--- src/rtl/truth_table_sweeper.sv ---
// truth_table_sweeper: walks every input combination of a small N_IN-input,
// 1-output combinational block, captures its outputs into a truth table and
// compares that table against an expected mask.
//
// Optional feature (macro): TT_STOP_ON_FAIL_EN
//   defined   - end the sweep at the first vector whose output differs from expected
//   undefined - always sweep all W vectors, then compare the whole table
//
// Ports:
//   clk             rising-edge clock
//   rst_n           synchronous active-low reset
//   start_i         begin a sweep (accepted in IDLE or DONE only)
//   expected_i      expected table, bit i = output for input i (latched on start)
//   dut_in_o        registered vector driven to the datapath
//   dut_out_i       datapath output
//   busy_o          high from start accept until DONE entry
//   done_o          level, high while in DONE
//   pass_o          captured table equals latched expected (valid with done_o)
//   truth_table_o   captured outputs, bit i = output sampled for vector i
//   mismatch_idx_o  lowest differing index when done_o && !pass_o, else 0
module truth_table_sweeper #(
    parameter int unsigned N_IN          = 3,
    parameter int unsigned SETTLE_CYCLES = 2
) (
    input  logic                    clk,
    input  logic                    rst_n,
    input  logic                    start_i,
    input  logic [(1<<N_IN)-1:0]    expected_i,
    output logic [N_IN-1:0]         dut_in_o,
    input  logic                    dut_out_i,
    output logic                    busy_o,
    output logic                    done_o,
    output logic                    pass_o,
    output logic [(1<<N_IN)-1:0]    truth_table_o,
    output logic [N_IN-1:0]         mismatch_idx_o
);

    localparam int unsigned W     = 1 << N_IN;
    localparam int unsigned CNT_W = (SETTLE_CYCLES > 0) ? $clog2(SETTLE_CYCLES + 1) : 1;
    localparam logic [N_IN-1:0] LAST_IDX = N_IN'(W - 1);

    typedef enum logic [2:0] {
        S_IDLE,
        S_APPLY,
        S_SETTLE,
        S_SAMPLE,
        S_DONE
    } state_e;

    state_e            state_q, state_d;
    logic [N_IN-1:0]   idx_q, idx_d;
    logic [N_IN-1:0]   dut_in_q, dut_in_d;
    logic [W-1:0]      exp_q, exp_d;
    logic [W-1:0]      table_q, table_d;
    logic [CNT_W-1:0]  cnt_q, cnt_d;
    logic              busy_q, busy_d;
    logic              done_q, done_d;
    logic              pass_q, pass_d;
    logic [N_IN-1:0]   mis_q, mis_d;

    // Table including the bit being sampled this cycle, and its lowest diff index
    logic [W-1:0]      table_new;
    logic [W-1:0]      diff;
    logic [N_IN-1:0]   first_diff;
    logic              fail_stop;

    // State and output registers
    always_ff @(posedge clk) begin
        if (!rst_n) begin
            state_q  <= S_IDLE;
            idx_q    <= '0;
            dut_in_q <= '0;
            exp_q    <= '0;
            table_q  <= '0;
            cnt_q    <= '0;
            busy_q   <= 1'b0;
            done_q   <= 1'b0;
            pass_q   <= 1'b0;
            mis_q    <= '0;
        end else begin
            state_q  <= state_d;
            idx_q    <= idx_d;
            dut_in_q <= dut_in_d;
            exp_q    <= exp_d;
            table_q  <= table_d;
            cnt_q    <= cnt_d;
            busy_q   <= busy_d;
            done_q   <= done_d;
            pass_q   <= pass_d;
            mis_q    <= mis_d;
        end
    end

    // Next-state and output logic
    always_comb begin
        state_d  = state_q;
        idx_d    = idx_q;
        dut_in_d = dut_in_q;
        exp_d    = exp_q;
        table_d  = table_q;
        cnt_d    = cnt_q;
        busy_d   = busy_q;
        done_d   = done_q;
        pass_d   = pass_q;
        mis_d    = mis_q;

        table_new        = table_q;
        table_new[idx_q] = dut_out_i;
        diff             = table_new ^ exp_q;
        first_diff       = '0;
        // Scan downwards so the lowest set bit wins
        for (int i = int'(W) - 1; i >= 0; i--) begin
            if (diff[i]) first_diff = N_IN'(i);
        end

`ifdef TT_STOP_ON_FAIL_EN
        fail_stop = (dut_out_i != exp_q[idx_q]);
`else
        fail_stop = 1'b0;
`endif

        case (state_q)
            S_IDLE, S_DONE: begin
                if (start_i) begin
                    state_d  = S_APPLY;
                    exp_d    = expected_i;
                    table_d  = '0;
                    idx_d    = '0;
                    dut_in_d = '0;
                    busy_d   = 1'b1;
                    done_d   = 1'b0;
                    pass_d   = 1'b0;
                    mis_d    = '0;
                end
            end
            S_APPLY: begin
                cnt_d   = CNT_W'(SETTLE_CYCLES);
                state_d = (SETTLE_CYCLES == 0) ? S_SAMPLE : S_SETTLE;
            end
            S_SETTLE: begin
                // Counter holds remaining settle cycles including this one
                if (cnt_q <= CNT_W'(1)) begin
                    cnt_d   = '0;
                    state_d = S_SAMPLE;
                end else begin
                    cnt_d = cnt_q - CNT_W'(1);
                end
            end
            S_SAMPLE: begin
                table_d = table_new;
                if (fail_stop) begin
                    state_d = S_DONE;
                    busy_d  = 1'b0;
                    done_d  = 1'b1;
                    pass_d  = 1'b0;
                    mis_d   = idx_q;
                end else if (idx_q == LAST_IDX) begin
                    state_d = S_DONE;
                    busy_d  = 1'b0;
                    done_d  = 1'b1;
                    pass_d  = (diff == '0);
                    mis_d   = (diff == '0) ? '0 : first_diff;
                end else begin
                    idx_d    = idx_q + N_IN'(1);
                    dut_in_d = idx_q + N_IN'(1);
                    state_d  = S_APPLY;
                end
            end
            default: state_d = S_IDLE;
        endcase
    end

    assign dut_in_o       = dut_in_q;
    assign busy_o         = busy_q;
    assign done_o         = done_q;
    assign pass_o         = pass_q;
    assign truth_table_o  = table_q;
    assign mismatch_idx_o = mis_q;

endmodule
--- config.mk ---
export PLATFORM = asap7
export DESIGN_NAME = truth_table_sweeper
export DESIGN_NICKNAME = d
export VERILOG_FILES = /design/src/rtl/truth_table_sweeper.sv
export SDC_FILE = /design/constraint.sdc
export NUM_CORES = 1
export LEC_CHECK = 0
export ABC_AREA = 1
export BUFFER_PORTS_ARGS = -buffer_cell BUFx4_ASAP7_75t_R
export CAP_MARGIN = 20
export CORE_ASPECT_RATIO = 1.1
export CORE_UTILIZATION = 50
export CORNER = TC
export DETAILED_ROUTE_END_ITERATION = 7
export PLACE_DENSITY = 0.72
export SKIP_LAST_GASP = 1
export SYNTH_ARGS = -nofsm -noshare
export SYNTH_HDL_FRONTEND = slang
export SYNTH_SLANG_ARGS = --single-unit
--- constraint.sdc ---
# times in ps, capacitances in fF
create_clock -name clk -period 350 [get_ports clk]
set_input_delay 52.5 -clock clk [delete_from_list [all_inputs] [get_ports clk]]
set_output_delay 52.5 -clock clk [all_outputs]
set_load 2 [all_outputs]
--- asap7_excerpts/config.mk ---
# From asap7/config.mk (excerpt)
# A value set with ?= is a default, which the design's own settings replace.
export DONT_USE_CELLS          = *x1p*_ASAP7* *xp*_ASAP7*
export DONT_USE_CELLS          += SDF* ICG*
export IO_PLACER_H             ?= M4
export IO_PLACER_V             ?= M5
export MIN_ROUTING_LAYER       ?= M2
export MIN_CLK_ROUTING_LAYER   ?= M4
export MAX_ROUTING_LAYER       ?= M7
--- asap7_excerpts/tech.lef ---
# From asap7/lef/asap7_tech_1x_201209.lef (excerpt)
LAYER M2
  TYPE ROUTING ;
  DIRECTION HORIZONTAL ;
  WIDTH 0.018 ;
  PITCH 0.045 0.036 ;
END M2
LAYER M3
  TYPE ROUTING ;
  DIRECTION VERTICAL ;
  PITCH 0.036 ;
  WIDTH 0.018 ;
END M3
LAYER M4
  TYPE ROUTING ;
  DIRECTION HORIZONTAL ;
  PITCH 0.048 ;
  WIDTH 0.024 ;
END M4
LAYER M5
  TYPE ROUTING ;
  DIRECTION VERTICAL ;
  PITCH 0.048 ;
  WIDTH 0.024 ;
END M5
LAYER M6
  TYPE ROUTING ;
  DIRECTION HORIZONTAL ;
  PITCH 0.064 ;
  WIDTH 0.032 ;
END M6
LAYER M7
  TYPE ROUTING ;
  DIRECTION VERTICAL ;
  PITCH 0.064 ;
  WIDTH 0.032 ;
  TYPE ROUTING ;
  DIRECTION VERTICAL ;
END M7
# From asap7/lef/asap7sc7p5t_28_R_1x_220121a.lef (excerpt)
SITE asap7sc7p5t
  CLASS CORE ;
  SIZE 0.054 BY 0.270 ;
END asap7sc7p5t
--- asap7_excerpts/setRC.tcl ---
# From asap7/setRC.tcl (excerpt)
# Resistance in kohm and capacitance in fF, per um of wire. Final timing uses extracted values instead.
set_layer_rc -layer M2 -resistance 4.62311E-02 -capacitance 1.84542E-01
set_layer_rc -layer M3 -resistance 3.63251E-02 -capacitance 1.53955E-01
set_layer_rc -layer M4 -resistance 2.03083E-02 -capacitance 1.89434E-01
set_layer_rc -layer M5 -resistance 1.93005E-02 -capacitance 1.71593E-01
set_layer_rc -layer M6 -resistance 1.18619E-02 -capacitance 1.76146E-01
set_layer_rc -layer M7 -resistance 1.25311E-02 -capacitance 1.47030E-01
set_wire_rc -signal -resistance 3.23151E-02 -capacitance 1.73323E-01
set_wire_rc -clock -resistance 5.13971E-02 -capacitance 1.44549E-01
--- asap7_excerpts/cells.lib ---
/* An excerpt, not the whole library; the values are those that the flow read. It holds, for a
   selection of cell families, the type with the most total area after synthesis (run 1). It also
   covers part of the worst setup path after layout (run 1). Delay tables are given for some arcs of
   that path, cut to the rows and columns near its slews and loads. Further tables are examples,
   with their first few index points only. All files have the units and conditions of the first.
   Other cells, attributes and tables are omitted. */
/* asap7/lib/NLDM/asap7sc7p5t_INVBUF_RVT_TT_nldm_220122.lib.gz */
library (asap7sc7p5t_INVBUF_RVT_TT_nldm_211120) {
  delay_model : table_lookup;
  capacitive_load_unit (1,ff);
  leakage_power_unit : "1pW";
  time_unit : "1ps";
  voltage_unit : "1V";
  nom_temperature : 25;
  nom_voltage : 0.7;
  operating_conditions (PVT_0P7V_25C) {
    process : 1;
    temperature : 25;
    voltage : 0.7;
  }
  lu_table_template (delay_template_7x7_x1) {
    variable_1 : input_net_transition;
    variable_2 : total_output_net_capacitance;
  }
  cell (BUFx3_ASAP7_75t_R) {
    area : 0.08748;
    pin (Y) {
      direction : output;
      function : "A";
      max_capacitance : 92.16;
      timing () {
        related_pin : "A";
        timing_sense : positive_unate;
        timing_type : combinational;
        cell_rise (delay_template_7x7_x1) {
          index_1 ("20, 40, 80");
          index_2 ("2.88, 5.76");
          values ( \
            "22.7706, 26.961", \
            "28.069, 32.3295", \
            "35.2581, 39.5581" \
          );
        }
      }
    }
    pin (A) {
      direction : input;
      capacitance : 0.62959;
      rise_capacitance : 0.62959;
      fall_capacitance : 0.629566;
    }
  }
  cell (INVx1_ASAP7_75t_R) {
    area : 0.04374;
    leakage_power () {
      value : 51.1588;
    }
    pin (Y) {
      direction : output;
      function : "!A";
      max_capacitance : 46.08;
    }
    pin (A) {
      direction : input;
      capacitance : 0.619928;
      rise_capacitance : 0.619928;
      fall_capacitance : 0.619647;
    }
  }
}
/* asap7/lib/NLDM/asap7sc7p5t_OA_RVT_TT_nldm_211120.lib.gz */
library (asap7sc7p5t_OA_RVT_TT_nldm_211120) {
  lu_table_template (delay_template_7x7_x1) {
    variable_1 : input_net_transition;
    variable_2 : total_output_net_capacitance;
  }
  cell (OA21x2_ASAP7_75t_R) {
    area : 0.10206;
    leakage_power () {
      value : 177.822;
    }
    pin (Y) {
      direction : output;
      function : "(A1 * B) + (A2 * B)";
      max_capacitance : 92.16;
      timing () {
        related_pin : "A1";
        timing_sense : positive_unate;
        timing_type : combinational;
        cell_rise (delay_template_7x7_x1) {
          index_1 ("10, 20");
          index_2 ("1.44, 2.88");
          values ( \
            "22.5516, 26.2269", \
            "25.8528, 29.4723" \
          );
        }
      }
    }
    pin (A1) {
      direction : input;
      capacitance : 0.554684;
      rise_capacitance : 0.547145;
      fall_capacitance : 0.554684;
    }
    pin (A2) {
      direction : input;
      capacitance : 0.584891;
      rise_capacitance : 0.583924;
      fall_capacitance : 0.584891;
    }
    pin (B) {
      direction : input;
      capacitance : 0.572654;
      rise_capacitance : 0.572654;
      fall_capacitance : 0.565111;
    }
  }
}
/* asap7/lib/NLDM/asap7sc7p5t_SEQ_RVT_TT_nldm_220123.lib */
library (asap7sc7p5t_SEQ_RVT_TT_nldm_220123) {
  lu_table_template (delay_template_7x7) {
    variable_1 : input_net_transition;
    variable_2 : total_output_net_capacitance;
  }
  power_lut_template (passive_power_template_7x1) {
    variable_1 : input_transition_time;
  }
  cell (DFFHQNx1_ASAP7_75t_R) {
    area : 0.2916;
    leakage_power () {
      value : 229.737;
    }
    pin (QN) {
      direction : output;
      function : "IQN";
      max_capacitance : 46.08;
      timing () {
        related_pin : "CLK";
        timing_sense : non_unate;
        timing_type : rising_edge;
        cell_rise (delay_template_7x7) {
          index_1 ("10, 20, 40, 80");
          index_2 ("2.88, 5.76, 11.52");
          values ( \
            "61.4278, 74.7336, 98.3684", \
            "64.6866, 77.9935, 101.628", \
            "70.0953, 83.3979, 107.046", \
            "77.5282, 90.8352, 114.478" \
          );
        }
      }
    }
    pin (CLK) {
      direction : input;
      capacitance : 0.474736;
      rise_capacitance : 0.474467;
      fall_capacitance : 0.474736;
      internal_power () {
        when : "(!D * !QN)";
        fall_power (passive_power_template_7x1) {
          index_1 ("5, 10");
          values ( \
            "0.573837, 0.570405" \
          );
        }
      }
    }
    pin (D) {
      direction : input;
      capacitance : 0.558822;
      rise_capacitance : 0.558822;
      fall_capacitance : 0.555706;
    }
    ff (IQN,IQNN) {
      clocked_on : "CLK";
      next_state : "!D";
    }
  }
}
/* asap7/lib/NLDM/asap7sc7p5t_SIMPLE_RVT_TT_nldm_211120.lib.gz */
library (asap7sc7p5t_SIMPLE_RVT_TT_nldm_211120) {
  lu_table_template (delay_template_7x7_x1) {
    variable_1 : input_net_transition;
    variable_2 : total_output_net_capacitance;
  }
  cell (AND2x2_ASAP7_75t_R) {
    area : 0.08748;
    pin (Y) {
      direction : output;
      function : "(A * B)";
      max_capacitance : 92.16;
      timing () {
        related_pin : "A";
        timing_sense : positive_unate;
        timing_type : combinational;
        cell_rise (delay_template_7x7_x1) {
          index_1 ("10, 20");
          index_2 ("2.88, 5.76");
          values ( \
            "24.452, 30.7625", \
            "26.7769, 33.0713" \
          );
        }
      }
    }
    pin (A) {
      direction : input;
      capacitance : 0.483326;
      rise_capacitance : 0.483326;
      fall_capacitance : 0.470103;
    }
    pin (B) {
      direction : input;
      capacitance : 0.526322;
      rise_capacitance : 0.526025;
      fall_capacitance : 0.526322;
    }
  }
  cell (AND3x1_ASAP7_75t_R) {
    area : 0.08748;
    leakage_power () {
      value : 100.76;
    }
    pin (Y) {
      direction : output;
      function : "(A * B * C)";
      max_capacitance : 46.08;
      timing () {
        related_pin : "A";
        timing_sense : positive_unate;
        timing_type : combinational;
        cell_rise (delay_template_7x7_x1) {
          index_1 ("5, 10, 20, 40");
          index_2 ("0.72, 1.44, 2.88");
          values ( \
            "21.9032, 25.6856, 32.1542", \
            "23.199, 27.0287, 33.423", \
            "26.0651, 29.7847, 36.242", \
            "30.938, 34.7693, 41.3084" \
          );
        }
      }
    }
    pin (A) {
      direction : input;
      capacitance : 0.589755;
      rise_capacitance : 0.589102;
      fall_capacitance : 0.589755;
    }
    pin (B) {
      direction : input;
      capacitance : 0.553015;
      rise_capacitance : 0.553015;
      fall_capacitance : 0.541101;
    }
    pin (C) {
      direction : input;
      capacitance : 0.55229;
      rise_capacitance : 0.55229;
      fall_capacitance : 0.539277;
    }
  }
  cell (NAND2x1_ASAP7_75t_R) {
    area : 0.08748;
    pin (Y) {
      direction : output;
      function : "(!A) + (!B)";
      max_capacitance : 46.08;
      timing () {
        related_pin : "B";
        timing_sense : negative_unate;
        timing_type : combinational;
        cell_rise (delay_template_7x7_x1) {
          index_1 ("10, 20");
          index_2 ("2.88, 5.76, 11.52");
          values ( \
            "19.0423, 30.5922, 53.3917", \
            "22.6515, 34.1504, 57.0868" \
          );
        }
      }
    }
    pin (A) {
      direction : input;
      capacitance : 0.990183;
      rise_capacitance : 0.990183;
      fall_capacitance : 0.953971;
    }
    pin (B) {
      direction : input;
      capacitance : 0.990331;
      rise_capacitance : 0.988843;
      fall_capacitance : 0.990331;
    }
  }
  cell (NOR2x1_ASAP7_75t_R) {
    area : 0.08748;
    leakage_power () {
      value : 82.0628;
    }
    pin (Y) {
      direction : output;
      function : "(!A * !B)";
      max_capacitance : 46.08;
    }
    pin (A) {
      direction : input;
      capacitance : 1.00136;
      rise_capacitance : 0.963743;
      fall_capacitance : 1.00136;
    }
    pin (B) {
      direction : input;
      capacitance : 1.01718;
      rise_capacitance : 1.01718;
      fall_capacitance : 1.01471;
    }
  }
  cell (NOR2x2_ASAP7_75t_R) {
    area : 0.1458;
    pin (Y) {
      direction : output;
      function : "(!A * !B)";
      max_capacitance : 92.16;
      timing () {
        related_pin : "A";
        timing_sense : negative_unate;
        timing_type : combinational;
        cell_rise (delay_template_7x7_x1) {
          index_1 ("10, 20");
          index_2 ("1.44, 2.88, 5.76");
          values ( \
            "10.9319, 13.8412, 19.5567", \
            "13.3093, 16.5588, 22.3175" \
          );
        }
      }
    }
    pin (A) {
      direction : input;
      capacitance : 1.93079;
      rise_capacitance : 1.86264;
      fall_capacitance : 1.93079;
    }
    pin (B) {
      direction : input;
      capacitance : 2.05083;
      rise_capacitance : 2.05083;
      fall_capacitance : 2.04352;
    }
  }
}
* Use of the excerpt's cells after synthesis (run 1)
** Instances and area
- DFFHQNx1 :: number 30, area of all instances 8.748 µm²
- NOR2x1 :: number 26, area of all instances 2.274 µm²
- OA21x2 :: number 21, area of all instances 2.143 µm²
- AND3x1 :: number 17, area of all instances 1.487 µm²
- INVx1 :: number 34, area of all instances 1.487 µm²
- AND2x2 :: number 15, area of all instances 1.312 µm²
- NAND2x1 :: number 14, area of all instances 1.225 µm²
- NOR2x2 :: number 7, area of all instances 1.021 µm²
- BUFx3 :: number 1, area of all instances 0.087 µm²
- other types (18) :: number 76, area of all instances 9.492 µm²
- all cells :: number 241, area of all instances 29.277 µm²

* Slew, load and delay along the final worst setup path (run 1)
Extracted parasitics: loads include the wires, and delays are computed at the effective capacitance, not at the whole load.
** Launch
- Kind :: flip-flop to flip-flop
- Clock arrival at the launching flip-flop :: 49.8 ps
** Arc by arc
- DFFHQNx1 :: pins CLK to QN, edge in and out rise to rise, wire delay to the input 0.0 ps, input slew 31.1 ps, load capacitance 7.55 fF, cell delay 87.9 ps
- BUFx3 :: pins A to Y, edge in and out rise to rise, wire delay to the input 0.5 ps, input slew 78.6 ps, load capacitance 3.89 fF, cell delay 36.4 ps
- AND2x2 :: pins A to Y, edge in and out rise to rise, wire delay to the input 0.2 ps, input slew 17.8 ps, load capacitance 3.26 fF, cell delay 27.0 ps
- AND3x1 :: pins A to Y, edge in and out rise to rise, wire delay to the input 0.2 ps, input slew 20.5 ps, load capacitance 2.24 fF, cell delay 33.4 ps
- OAI21x1 :: pins A2 to Y, edge in and out rise to fall, wire delay to the input 0.1 ps, input slew 26.6 ps, load capacitance 1.09 fF, cell delay 13.4 ps
- NAND2x1 :: pins B to Y, edge in and out fall to rise, wire delay to the input 0.1 ps, input slew 17.6 ps, load capacitance 3.26 fF, cell delay 23.1 ps
- NAND2x1 :: pins A to Y, edge in and out rise to fall, wire delay to the input 0.5 ps, input slew 36.3 ps, load capacitance 2.05 fF, cell delay 17.8 ps
- NOR2x2 :: pins A to Y, edge in and out fall to rise, wire delay to the input 0.2 ps, input slew 19.7 ps, load capacitance 1.76 fF, cell delay 13.9 ps
- AND3x1 :: pins A to Y, edge in and out rise to rise, wire delay to the input 0.1 ps, input slew 15.7 ps, load capacitance 0.84 fF, cell delay 25.4 ps
- OA21x2 :: pins A1 to Y, edge in and out rise to rise, wire delay to the input 0.1 ps, input slew 14.2 ps, load capacitance 0.63 fF, cell delay 21.9 ps
** End of the path
- Data arrival time :: 352.0 ps
- Required time :: 388.4 ps
- Path slack :: 36.4 ps

==> results.sh, run 1 <==
export IMPL_status="completed"
export IMPL_synth_area_leaders="DFFHQNx1, NOR2x1, OA21x2"
export IMPL_clk_latency_ps=50
export IMPL_dpl_worst_slack_ps=40.16
export IMPL_yosysUniqueCellTypes=27
export IMPL_hpwl_um=393.8
export IMPL_cts_buffer_depth=2
export IMPL_synth_flop_cell="DFFHQNx1"
export IMPL_cts_buffers=5
export IMPL_synth_yosys_warnings=1
export IMPL_start_util=0.5167
export IMPL_ys_seq_area_frac=0.2988
export IMPL_p_int_mw=0.1914
export IMPL_n_antenna_cell=0
export IMPL_die_w_um=9.295
export IMPL_required_ps=388
export IMPL_layout_setup_ws_ps=36.40
export IMPL_path_class="reg -> reg"
export IMPL_grt_usage=0.07303
export IMPL_power_mw=0.2956
export IMPL_relSlewSlack=0.7179
export IMPL_overflow=0
export IMPL_ys_top_cells_by_count="INVx1, DFFHQNx1, NOR2x1, OA21x2"
export IMPL_synthToLayoutAreaGrowth_pct=15.29
export IMPL_p_per_area_nw_per_um2=8759
export IMPL_die_area_um2=93.18
export IMPL_wirelength_um=520
export IMPL_drcViolationCount=0
export IMPL_rsz0062_at_grt="no"
export IMPL_synth_nets=253
export IMPL_wl_m3_um=257
export IMPL_post_synth_top_area_fraction=0.2988
export IMPL_post_cts_repair_setup_buffers=0
export IMPL_cts_root_buf="BUFx2"
export IMPL_max_freq_mhz=3189
export IMPL_fin_crit_sh=0.8960
export IMPL_yosysTopAreaCell="DFFHQNx1"
export IMPL_cp_end_kind="flip-flop"
export IMPL_drive_gt1_frac=0.3736
export IMPL_dr_wl_m4_um=41
export IMPL_nets=284
export IMPL_netlist_instances=241
export IMPL_globalplace_congestion=0.5615
export IMPL_die_h_um=10.03
export IMPL_holdBufCountCts=0
export IMPL_clkPwrFrac=0.237
export IMPL_pwr_share_seq=0.408
export IMPL_grt_max_degree=30
export IMPL_firstDrtPassIters=2
export IMPL_wl_per_cell_um=1.571
export IMPL_synth_most_common_cell="INVx1"
export IMPL_ctsHtreeMaxLevel=2
export IMPL_critPathSlowestCell="DFFHQNx1"
export IMPL_p_leak_nw=32.60
export IMPL_finalCriticalPeriod_ps=313.6
export IMPL_wl_m2_um=208
export IMPL_io_buffer_count=28
export IMPL_crit_chain="BUFx3, AND2x2, AND3x1, OAI21x1, NAND2x1, NAND2x1, NOR2x2, AND3x1, OA21x2"
export IMPL_rows=29
export IMPL_vias_per_cell=6.097
export IMPL_ys_ff_latch=30
export IMPL_tritoncts="built"
export IMPL_hp_class="in -> reg"
export IMPL_fin_skew_ps=4.414
export IMPL_ant_nets=0
export IMPL_avgSynthCellArea_um2=0.1215
export IMPL_via_count=2018
export IMPL_synthArstFlopShare=0
export IMPL_io_pin_count=29
export IMPL_cp_start_kind="flip-flop"
export IMPL_core_area_um2=56.66
export IMPL_cap_violations=0
export IMPL_setup_tns_ps=0
export IMPL_slowest_delay_ps=88
export IMPL_drt_initial_drc_count=21
export IMPL_netlist_area_um2=29.28
export IMPL_worstMarginPinSlew_ps=90.28
export IMPL_hold_violations=0
export IMPL_cts_resized_gates=0
export IMPL_cp_max_fo=4
export IMPL_p_sw_mw=0.1042
export IMPL_clk_pin_slew_ps=31
export IMPL_slew_viol_final=0
export IMPL_grt_pass1_vias=1984
export IMPL_ir_worst_vdd_mv=1.848
export IMPL_cts_sinks=30
export IMPL_power_share_switching=0.3523
export IMPL_setup_violations_final=0
export IMPL_grt_pass1_wl_um=869
export IMPL_arrival_ps=352
export IMPL_combPwrFrac=0.354
final cells by class:
| type | instances | area, um^2 |
|---|---|---|
| clock buffer | 8 | 0.7582 |
| fill | 317 | 22.91 |
| inverter | 39 | 1.910 |
| multi-input combinational | 162 | 17.26 |
| sequential | 30 | 8.748 |
| tap | 58 | 1.691 |
| timing repair buffer | 34 | 3.383 |
power by group through the flow:
| stage | Clock (mW) | Combinational [mW] | Sequential (mW) |
|---|---|---|---|
| floorplan | 0 | 0.0914 | 0.125 |
| global placement | 0 | 0.104 | 0.125 |
| detailed placement | 0 | 0.105 | 0.125 |
| CTS | 0.0713 | 0.105 | 0.121 |
| global route | 0.0735 | 0.110 | 0.122 |
| finish | 0.0701 | 0.105 | 0.121 |
metrics by stage:
stage                     cell area [um^2]  instances    util  hold WS, ps
final                                33.75        331  0.5957        27.54
after global routing                 33.75        331  0.5957        24.55
after CTS                            33.75        331  0.5957        26.74
after detailed placement             32.99        323  0.5823        70.43
after global placement               32.99        323  0.5823        69.66
after floorplan                      29.28        241       -        63.34
critical path, delay by kind of cell (launching register included):
| family | cells | cell delay [ps] |
|---|---|---|
| buf+inv | 1 | 36 |
| flops | 1 | 88 |
| compound gates | 2 | 35 |
| simple gates | 6 | 141 |
per-layer routing:
layer,global-route usage,share of wire
M4,0.02572,0.079
M7,0,0
M5,0.01840,0.025
M6,0,0
M3,0.1550,0.49
M2,0.1538,0.40
path summary, 6_finish.rpt:
path | start | to | slack, ps | cells past startpoint
max | dut_in_o[1] | pass_o | 36 | 9
min | expected_i[5] | exp_q[5] | 28 | 2
max reg2reg | dut_in_o[1] | pass_o | 36 | 9
min reg2reg | mismatch_idx_o[2] | mismatch_idx_o[2] | 70 | 3
sequential cells by signal (all words and copies together), names as in the netlist:
| signal | count |
|---|---|
| pass_o | 1 |
| cnt_q | 2 |
| done_o | 1 |
| dut_in_o | 3 |
| mismatch_idx_o | 3 |
| truth_table_o | 8 |
| exp_q | 8 |
| state_q | 3 |
| busy_o | 1 |
cells in the final DEF (no fill, tap or decap), drive strengths merged, types with 6 or more instances in the layout:
cell	instances
AND3	18
OAI21	17
AND2	15
NAND3	6
INV	39
NAND2	22
DFFHQN	30
NOR2	33
BUF	42
OA21	21
AOI21	12
cell families after synthesis:
logic type,Yosys count,synth area share
and+or+nand+nor,95,0.3327
buffers and inverters,49,0.1116
AOI/OAI and AO/OA,67,0.2570
DFF,30,0.2988
No activity file was read; power rests on OpenSTA's default activity.
==> inputs of run 2 (changes only) <==
Settings changed: CORE_ASPECT_RATIO 1.1 to default, PLACE_DENSITY 0.72 to 0.75.
Clock period 350 ps to 250 ps, I/O delays scaled along.
==> run 2 against run 1 <==
The flow now finishes with violations (setup timing). Routed wire length rose by 6.0%. Non-clock buffer count increased by 35. Sequential power grew 38%. Final cell count is 10% higher. Combinational power grew 70%. First-iteration DRC count is the same. Count of clock-buffer cells in the layout unchanged. Via count grew 8.0%. Critical path depth increased by 2. Critical path type unchanged. Highest routed layer unchanged.
==> results.sh, run 2 (same netlist as run 1, synthesis figures left out) <==
export IMPL_relSlewSlack=0.8290
export IMPL_hold_violations=0
export IMPL_cts_buffers=5
export IMPL_wl_per_cell_um=1.514
export IMPL_ant_nets=0
export IMPL_cap_violations=0
export IMPL_worstMarginPinSlew_ps=54.73
export IMPL_ctsHtreeMaxLevel=2
export IMPL_arrival_ps=314
export IMPL_cts_root_buf="BUFx2"
export IMPL_grt_pass1_vias=2127
export IMPL_layout_setup_ws_ps=-26.91
export IMPL_grt_pass1_wl_um=930
export IMPL_hpwl_um=430.4
export IMPL_cp_max_fo=6
export IMPL_via_count=2179
export IMPL_globalplace_congestion=0.5299
export IMPL_rr_worst_depth=11
export IMPL_fin_skew_ps=4.407
export IMPL_ir_worst_vdd_mv=2.379
export IMPL_dpl_worst_slack_ps=-26.70
export IMPL_drcViolationCount=0
export IMPL_layout_common_cells="BUFx3, INVx1, DFFHQNx1"
export IMPL_tritoncts="built"
export IMPL_firstDrtPassIters=3
export IMPL_die_area_um2=93.16
export IMPL_wl_m3_um=269
export IMPL_n_antenna_cell=0
export IMPL_drt_initial_drc_count=21
export IMPL_p_per_area_nw_per_um2=11880
export IMPL_wirelength_um=551
export IMPL_drive_gt1_frac=0.4675
export IMPL_rows=28
export IMPL_max_freq_mhz=3611
export IMPL_path_class="reg -> reg"
export IMPL_required_ps=287
export IMPL_holdPathStages=2
export IMPL_vias_per_cell=5.986
export IMPL_cts_buffer_depth=2
export IMPL_status="complete, but fails checks"
export IMPL_clk_pin_slew_ps=31
export IMPL_final_util=0.6497
export IMPL_rrSetupSlack_ps=-27
export IMPL_rsz0062_at_grt="yes"
export IMPL_hp_class="in -> reg"
export IMPL_violations="setup timing"
export IMPL_wl_m2_um=218
export IMPL_holdPathEnd="exp_q[4]"
export IMPL_p_leak_nw=39.93
export IMPL_core_area_um2=57.56
export IMPL_die_w_um=9.652
export IMPL_power_mw=0.4443
export IMPL_min_from="expected_i[4]"
export IMPL_cts_sinks=30
export IMPL_die_h_um=9.652
export IMPL_r2r_end="mismatch_idx_o[0]"
export IMPL_cp_start_kind="flip-flop"
export IMPL_clk_latency_ps=51
export IMPL_finalCriticalPeriod_ps=276.9
export IMPL_cp_end_kind="flip-flop"
export IMPL_reg2reg_from="dut_in_o[1]"
export IMPL_nets=319
export IMPL_io_buffer_count=28
export IMPL_n_fill_cell=312
export IMPL_io_pin_count=29
export IMPL_grt_usage=0.07962
export IMPL_setup_tns_ps=-94.83
export IMPL_holdBufCountCts=0
export IMPL_setup_violations_final=5
export IMPL_overflow=0
export IMPL_grt_max_degree=30
export IMPL_layout_commonest_cell="BUFx3"
export IMPL_fin_crit_sh=1.108
export IMPL_dr_wl_m4_um=46
export IMPL_start_util=0.5086
export IMPL_synthToLayoutAreaGrowth_pct=27.74
export IMPL_slew_viol_final=0
## run 2: changes by cell type in the layout (fill, tap and decap cells not counted), moves of 2 or more
cell,previous run,this run
BUFx6f,0,6
AND3x2,0,2
NOR2x1,26,24
AND3x1,17,14
BUFx3,6,35
NOR2x2,7,9
## run 2: what timing repair did
item	in CTS	in global routing
endpoints found under the setup margin	5	6
setup buffers	3	1
pin swaps	9	5
gates resized for setup	2	1
## run 2: layout make-up
type	count	area, um^2	area share
Multi-Input combinational cell	162	17.53	0.4686
Sequential cell	30	8.763	0.2343
Timing Repair Buffer	69	6.794	0.1817
Inverter	39	1.925	0.05146
Tap cell	56	1.633	0.04366
Clock buffer	8	0.7582	0.02027
## run 2: through the flow
step | cell area [um^2] | hold slack [ps] | cells
after floorplan | 29.44 | 48.34 | 241
after global placement | 36.14 | 69.72 | 352
after detailed placement | 36.14 | 69.90 | 352
after CTS | 37.30 | 11.33 | 363
after global routing | 37.40 | 8.837 | 364
final | 37.40 | 11.40 | 364
## run 2: report_power, final
| part | leakage, nW | switching, mW | total [mW] | internal (mW) |
|---|---|---|---|---|
| sequential | 6.71 | 0.00752 | 0.167 | 0.160 |
| combinational | 32.4 | 0.0950 | 0.178 | 0.0830 |
| clock | 0.853 | 0.0508 | 0.0990 | 0.0481 |
| total | 39.9 | 0.153 | 0.444 | 0.291 |
## run 2: how the worst max path moves through the flow
stage,from,endpoint,cells after the start
after global routing,dut_in_o[0],mismatch_idx_o[0],12
final,dut_in_o[1],mismatch_idx_o[0],11
after detailed placement,dut_in_o[2],mismatch_idx_o[0],10
after CTS,dut_in_o[1],mismatch_idx_o[0],11
after global placement,dut_in_o[2],mismatch_idx_o[0],10
after floorplan,dut_in_o[1],mismatch_idx_o[0],12
## run 2: worst max-delay path: stages (launching register included)
cell and delay (ps):
DFFHQNx1 58, BUFx6f 25, BUFx6f 20, AND3x2 31, NOR2x1 16, OAI21x1 17, NAND2x1 18, NAND2x1 22
NOR2x2 16, AOI21x1 14, NAND2x1 11, AOI21x1 12
## run 2: routing by layer
metal  part of all wire  track usage  vias up
M7                    0            0        -
M6                    0            0        0
M5                0.029      0.02365        0
M4                0.083      0.02812       16
M3                 0.49       0.1599       86
M2                 0.40       0.1749     1161
M1                    -            -      916
==> inputs of run 3 (changes only) <==
Settings changed: ABC_AREA 1 to default, PLACE_DENSITY 0.75 to 0.76.
==> run 3 against run 2 <==
The flow still finishes with violations (setup timing). Die area fell by 12%. Largest power group is now sequential cells. Final area fell by 14%. Highest routed layer unchanged. Final cell count fell by 18%. Via count fell by 15%.
==> results.sh, run 3 <==
export IMPL_ys_seq_area_frac=0.3513
export IMPL_grt_usage=0.07632
export IMPL_layout_setup_ws_ps=-37.08
export IMPL_cts_root_buf="BUFx2"
export IMPL_setup_tns_ps=-142.9
export IMPL_finalCriticalPeriod_ps=287.1
export IMPL_max_freq_mhz=3483
export IMPL_slew_viol_final=0
export IMPL_setup_violations_final=4
export IMPL_holdPathEnd="exp_q[7]"
export IMPL_min_from="expected_i[7]"
export IMPL_hp_class="in -> reg"
export IMPL_cp_max_fo=7
export IMPL_layout_common_cells="DFFHQNx1, BUFx4, BUFx3"
export IMPL_die_h_um=9.057
export IMPL_ctsHtreeMaxLevel=2
export IMPL_reg2reg_from="dut_in_o[0]"
export IMPL_die_area_um2=82.03
export IMPL_yosysUniqueCellTypes=32
export IMPL_post_synth_top_area_fraction=0.3513
export IMPL_fin_crit_sh=1.148
export IMPL_synth_yosys_warnings=1
export IMPL_grt_pass1_vias=1850
export IMPL_hold_violations=0
export IMPL_grt_max_degree=32
export IMPL_cp_start_kind="flip-flop"
export IMPL_io_buffer_count=28
export IMPL_multiInputGateArea_um2=14.01
export IMPL_n_antenna_cell=0
export IMPL_ys_top_cells_by_count="DFFHQNx1, INVx1, AND2x2, NAND2x1"
export IMPL_synth_nets=207
export IMPL_status="complete, but fails checks"
export IMPL_tritoncts="built"
export IMPL_synthToLayoutAreaGrowth_pct=28.69
export IMPL_holdBufCountCts=0
export IMPL_n_fill_cell=263
export IMPL_rr_worst_depth=8
export IMPL_rows=25
export IMPL_start_util=0.5255
export IMPL_clk_latency_ps=51
export IMPL_drcViolationCount=0
export IMPL_p_leak_nw=35.10
export IMPL_wl_per_cell_um=1.572
export IMPL_p_per_area_nw_per_um2=10930
export IMPL_regArea_um2=8.763
export IMPL_path_class="reg -> reg"
export IMPL_drt_initial_drc_count=18
export IMPL_clk_pin_slew_ps=32
export IMPL_final_util=0.6763
export IMPL_rrSetupSlack_ps=-37
export IMPL_drive_gt1_frac=0.4900
export IMPL_synth_area_leaders="DFFHQNx1, AND2x2, OA211x2"
export IMPL_required_ps=288
export IMPL_yosysTopAreaCell="DFFHQNx1"
export IMPL_ys_ff_latch=30
export IMPL_core_area_um2=47.39
export IMPL_via_count=1858
export IMPL_cts_buffers=5
export IMPL_vias_per_cell=6.214
export IMPL_synth_most_common_cell="DFFHQNx1"
export IMPL_worstMarginPinSlew_ps=61.42
export IMPL_wirelength_um=470
export IMPL_die_w_um=9.057
export IMPL_avgSynthCellArea_um2=0.1277
export IMPL_netlist_area_um2=24.90
export IMPL_violations="setup timing"
export IMPL_synthArstFlopShare=0
export IMPL_nets=260
export IMPL_netlist_instances=195
export IMPL_cts_sinks=30
export IMPL_io_pin_count=29
export IMPL_cap_violations=0
export IMPL_dp_cells=289
export IMPL_ant_nets=0
export IMPL_relSlewSlack=0.8081
export IMPL_cp_end_kind="flip-flop"
export IMPL_final_cells=299
export IMPL_r2r_end="mismatch_idx_o[2]"
export IMPL_fin_skew_ps=4.976
export IMPL_ir_worst_vdd_mv=2.540
export IMPL_hpwl_um=370.1
export IMPL_arrival_ps=325
export IMPL_synth_flop_cell="DFFHQNx1"
export IMPL_overflow=0
export IMPL_holdPathStages=2
export IMPL_firstDrtPassIters=4
export IMPL_grt_pass1_wl_um=786
export IMPL_cts_buffer_depth=2
export IMPL_layout_commonest_cell="DFFHQNx1"
export IMPL_rsz0062_at_grt="yes"
export IMPL_globalplace_congestion=0.5483
## run 3: changes by cell type in the layout (fill, tap and decap cells not counted), moves of 7 or more
| cell | before | now |
|---|---|---|
| OA21x2 | 21 | 2 |
| NOR2x1 | 24 | 6 |
| OAI21x1 | 17 | 3 |
| AOI21x1 | 12 | 0 |
| BUFx3 | 35 | 23 |
| INVx1 | 33 | 22 |
| OA211x2 | 3 | 12 |
| NAND2x2 | 8 | 0 |
| NOR2x2 | 9 | 1 |
| AO21x1 | 3 | 10 |
## run 3: worst max-delay path by stage
stage	from	depth (start not counted)	slack, ps	endpoint
CTS	dut_in_o[0]	8	-39	mismatch_idx_o[0]
floorplan	dut_in_o[0]	8	-26	mismatch_idx_o[1]
global route	dut_in_o[0]	8	-46	mismatch_idx_o[2]
finish	dut_in_o[0]	8	-37	mismatch_idx_o[2]
global placement	dut_in_o[0]	8	-35	mismatch_idx_o[0]
detailed placement	dut_in_o[0]	7	-40	mismatch_idx_o[1]
## run 3: per-layer routing
metal	global-route usage	routed length (um)	vias up
M7	0	0	-
M6	0	0	0
M5	0.02976	26	0
M4	0.02378	36	26
M3	0.1580	237	99
M2	0.1589	170	963
M1	-	-	770
## run 3: power by group
part | switching (mW) | internal, mW | total [mW]
logic | 0.0362 | 0.0444 | 0.0807
registers | 0.00910 | 0.153 | 0.162
clock network | 0.0518 | 0.0553 | 0.107
## run 3: repair_timing
action | in CTS | in global routing
pin swaps | 4 | 0
setup buffers | 1 | 1
endpoints found under the setup margin | 5 | 5
gates resized for setup | 1 | 3
## run 3: layout make-up
class	instances	area share
Inverter	25	0.03822
Sequential cell	30	0.2734
Clock buffer	7	0.02411
Clock inverter	1	0.002275
Timing Repair Buffer	57	0.1793
Tap cell	50	0.04550
Multi-Input combinational cell	129	0.4372
## run 3: critical path: stages, from the launching register on
cell      delay (ps)
DFFHQNx2          75
BUFx3             26
AND3x1            29
NOR2x1            12
AO21x1            30
XOR2x1            16
AND3x1            30
AND4x1            32
AO32x1            26
## run 3: metrics by stage
stage	total power [mW]	cell area [um^2]	setup slack (ps)	hold slack, ps
after detailed placement	0.2478	30.82	-40.10	67.95
after floorplan	0.2316	24.90	-25.67	56.90
final	0.3501	32.05	-37.08	20.69
after global placement	0.2461	30.82	-34.82	66.98
after CTS	0.3502	31.77	-39.26	19.56
after global routing	0.3587	32.05	-45.92	17.51
## run 3: cells by family (layout without fill, tap and decap cells)
| family | after synthesis | after routing | share of synthesized area |
|---|---|---|---|
| and+or+nand+nor | 71 | 71 | 0.2617 |
| DFF | 30 | 30 | 0.3513 |
| AOI/OAI and AO/OA | 47 | 47 | 0.2254 |
| buffers and inverters | 36 | 90 | 0.08899 |
| xor gates and xnor gates | 11 | 11 | 0.07260 |
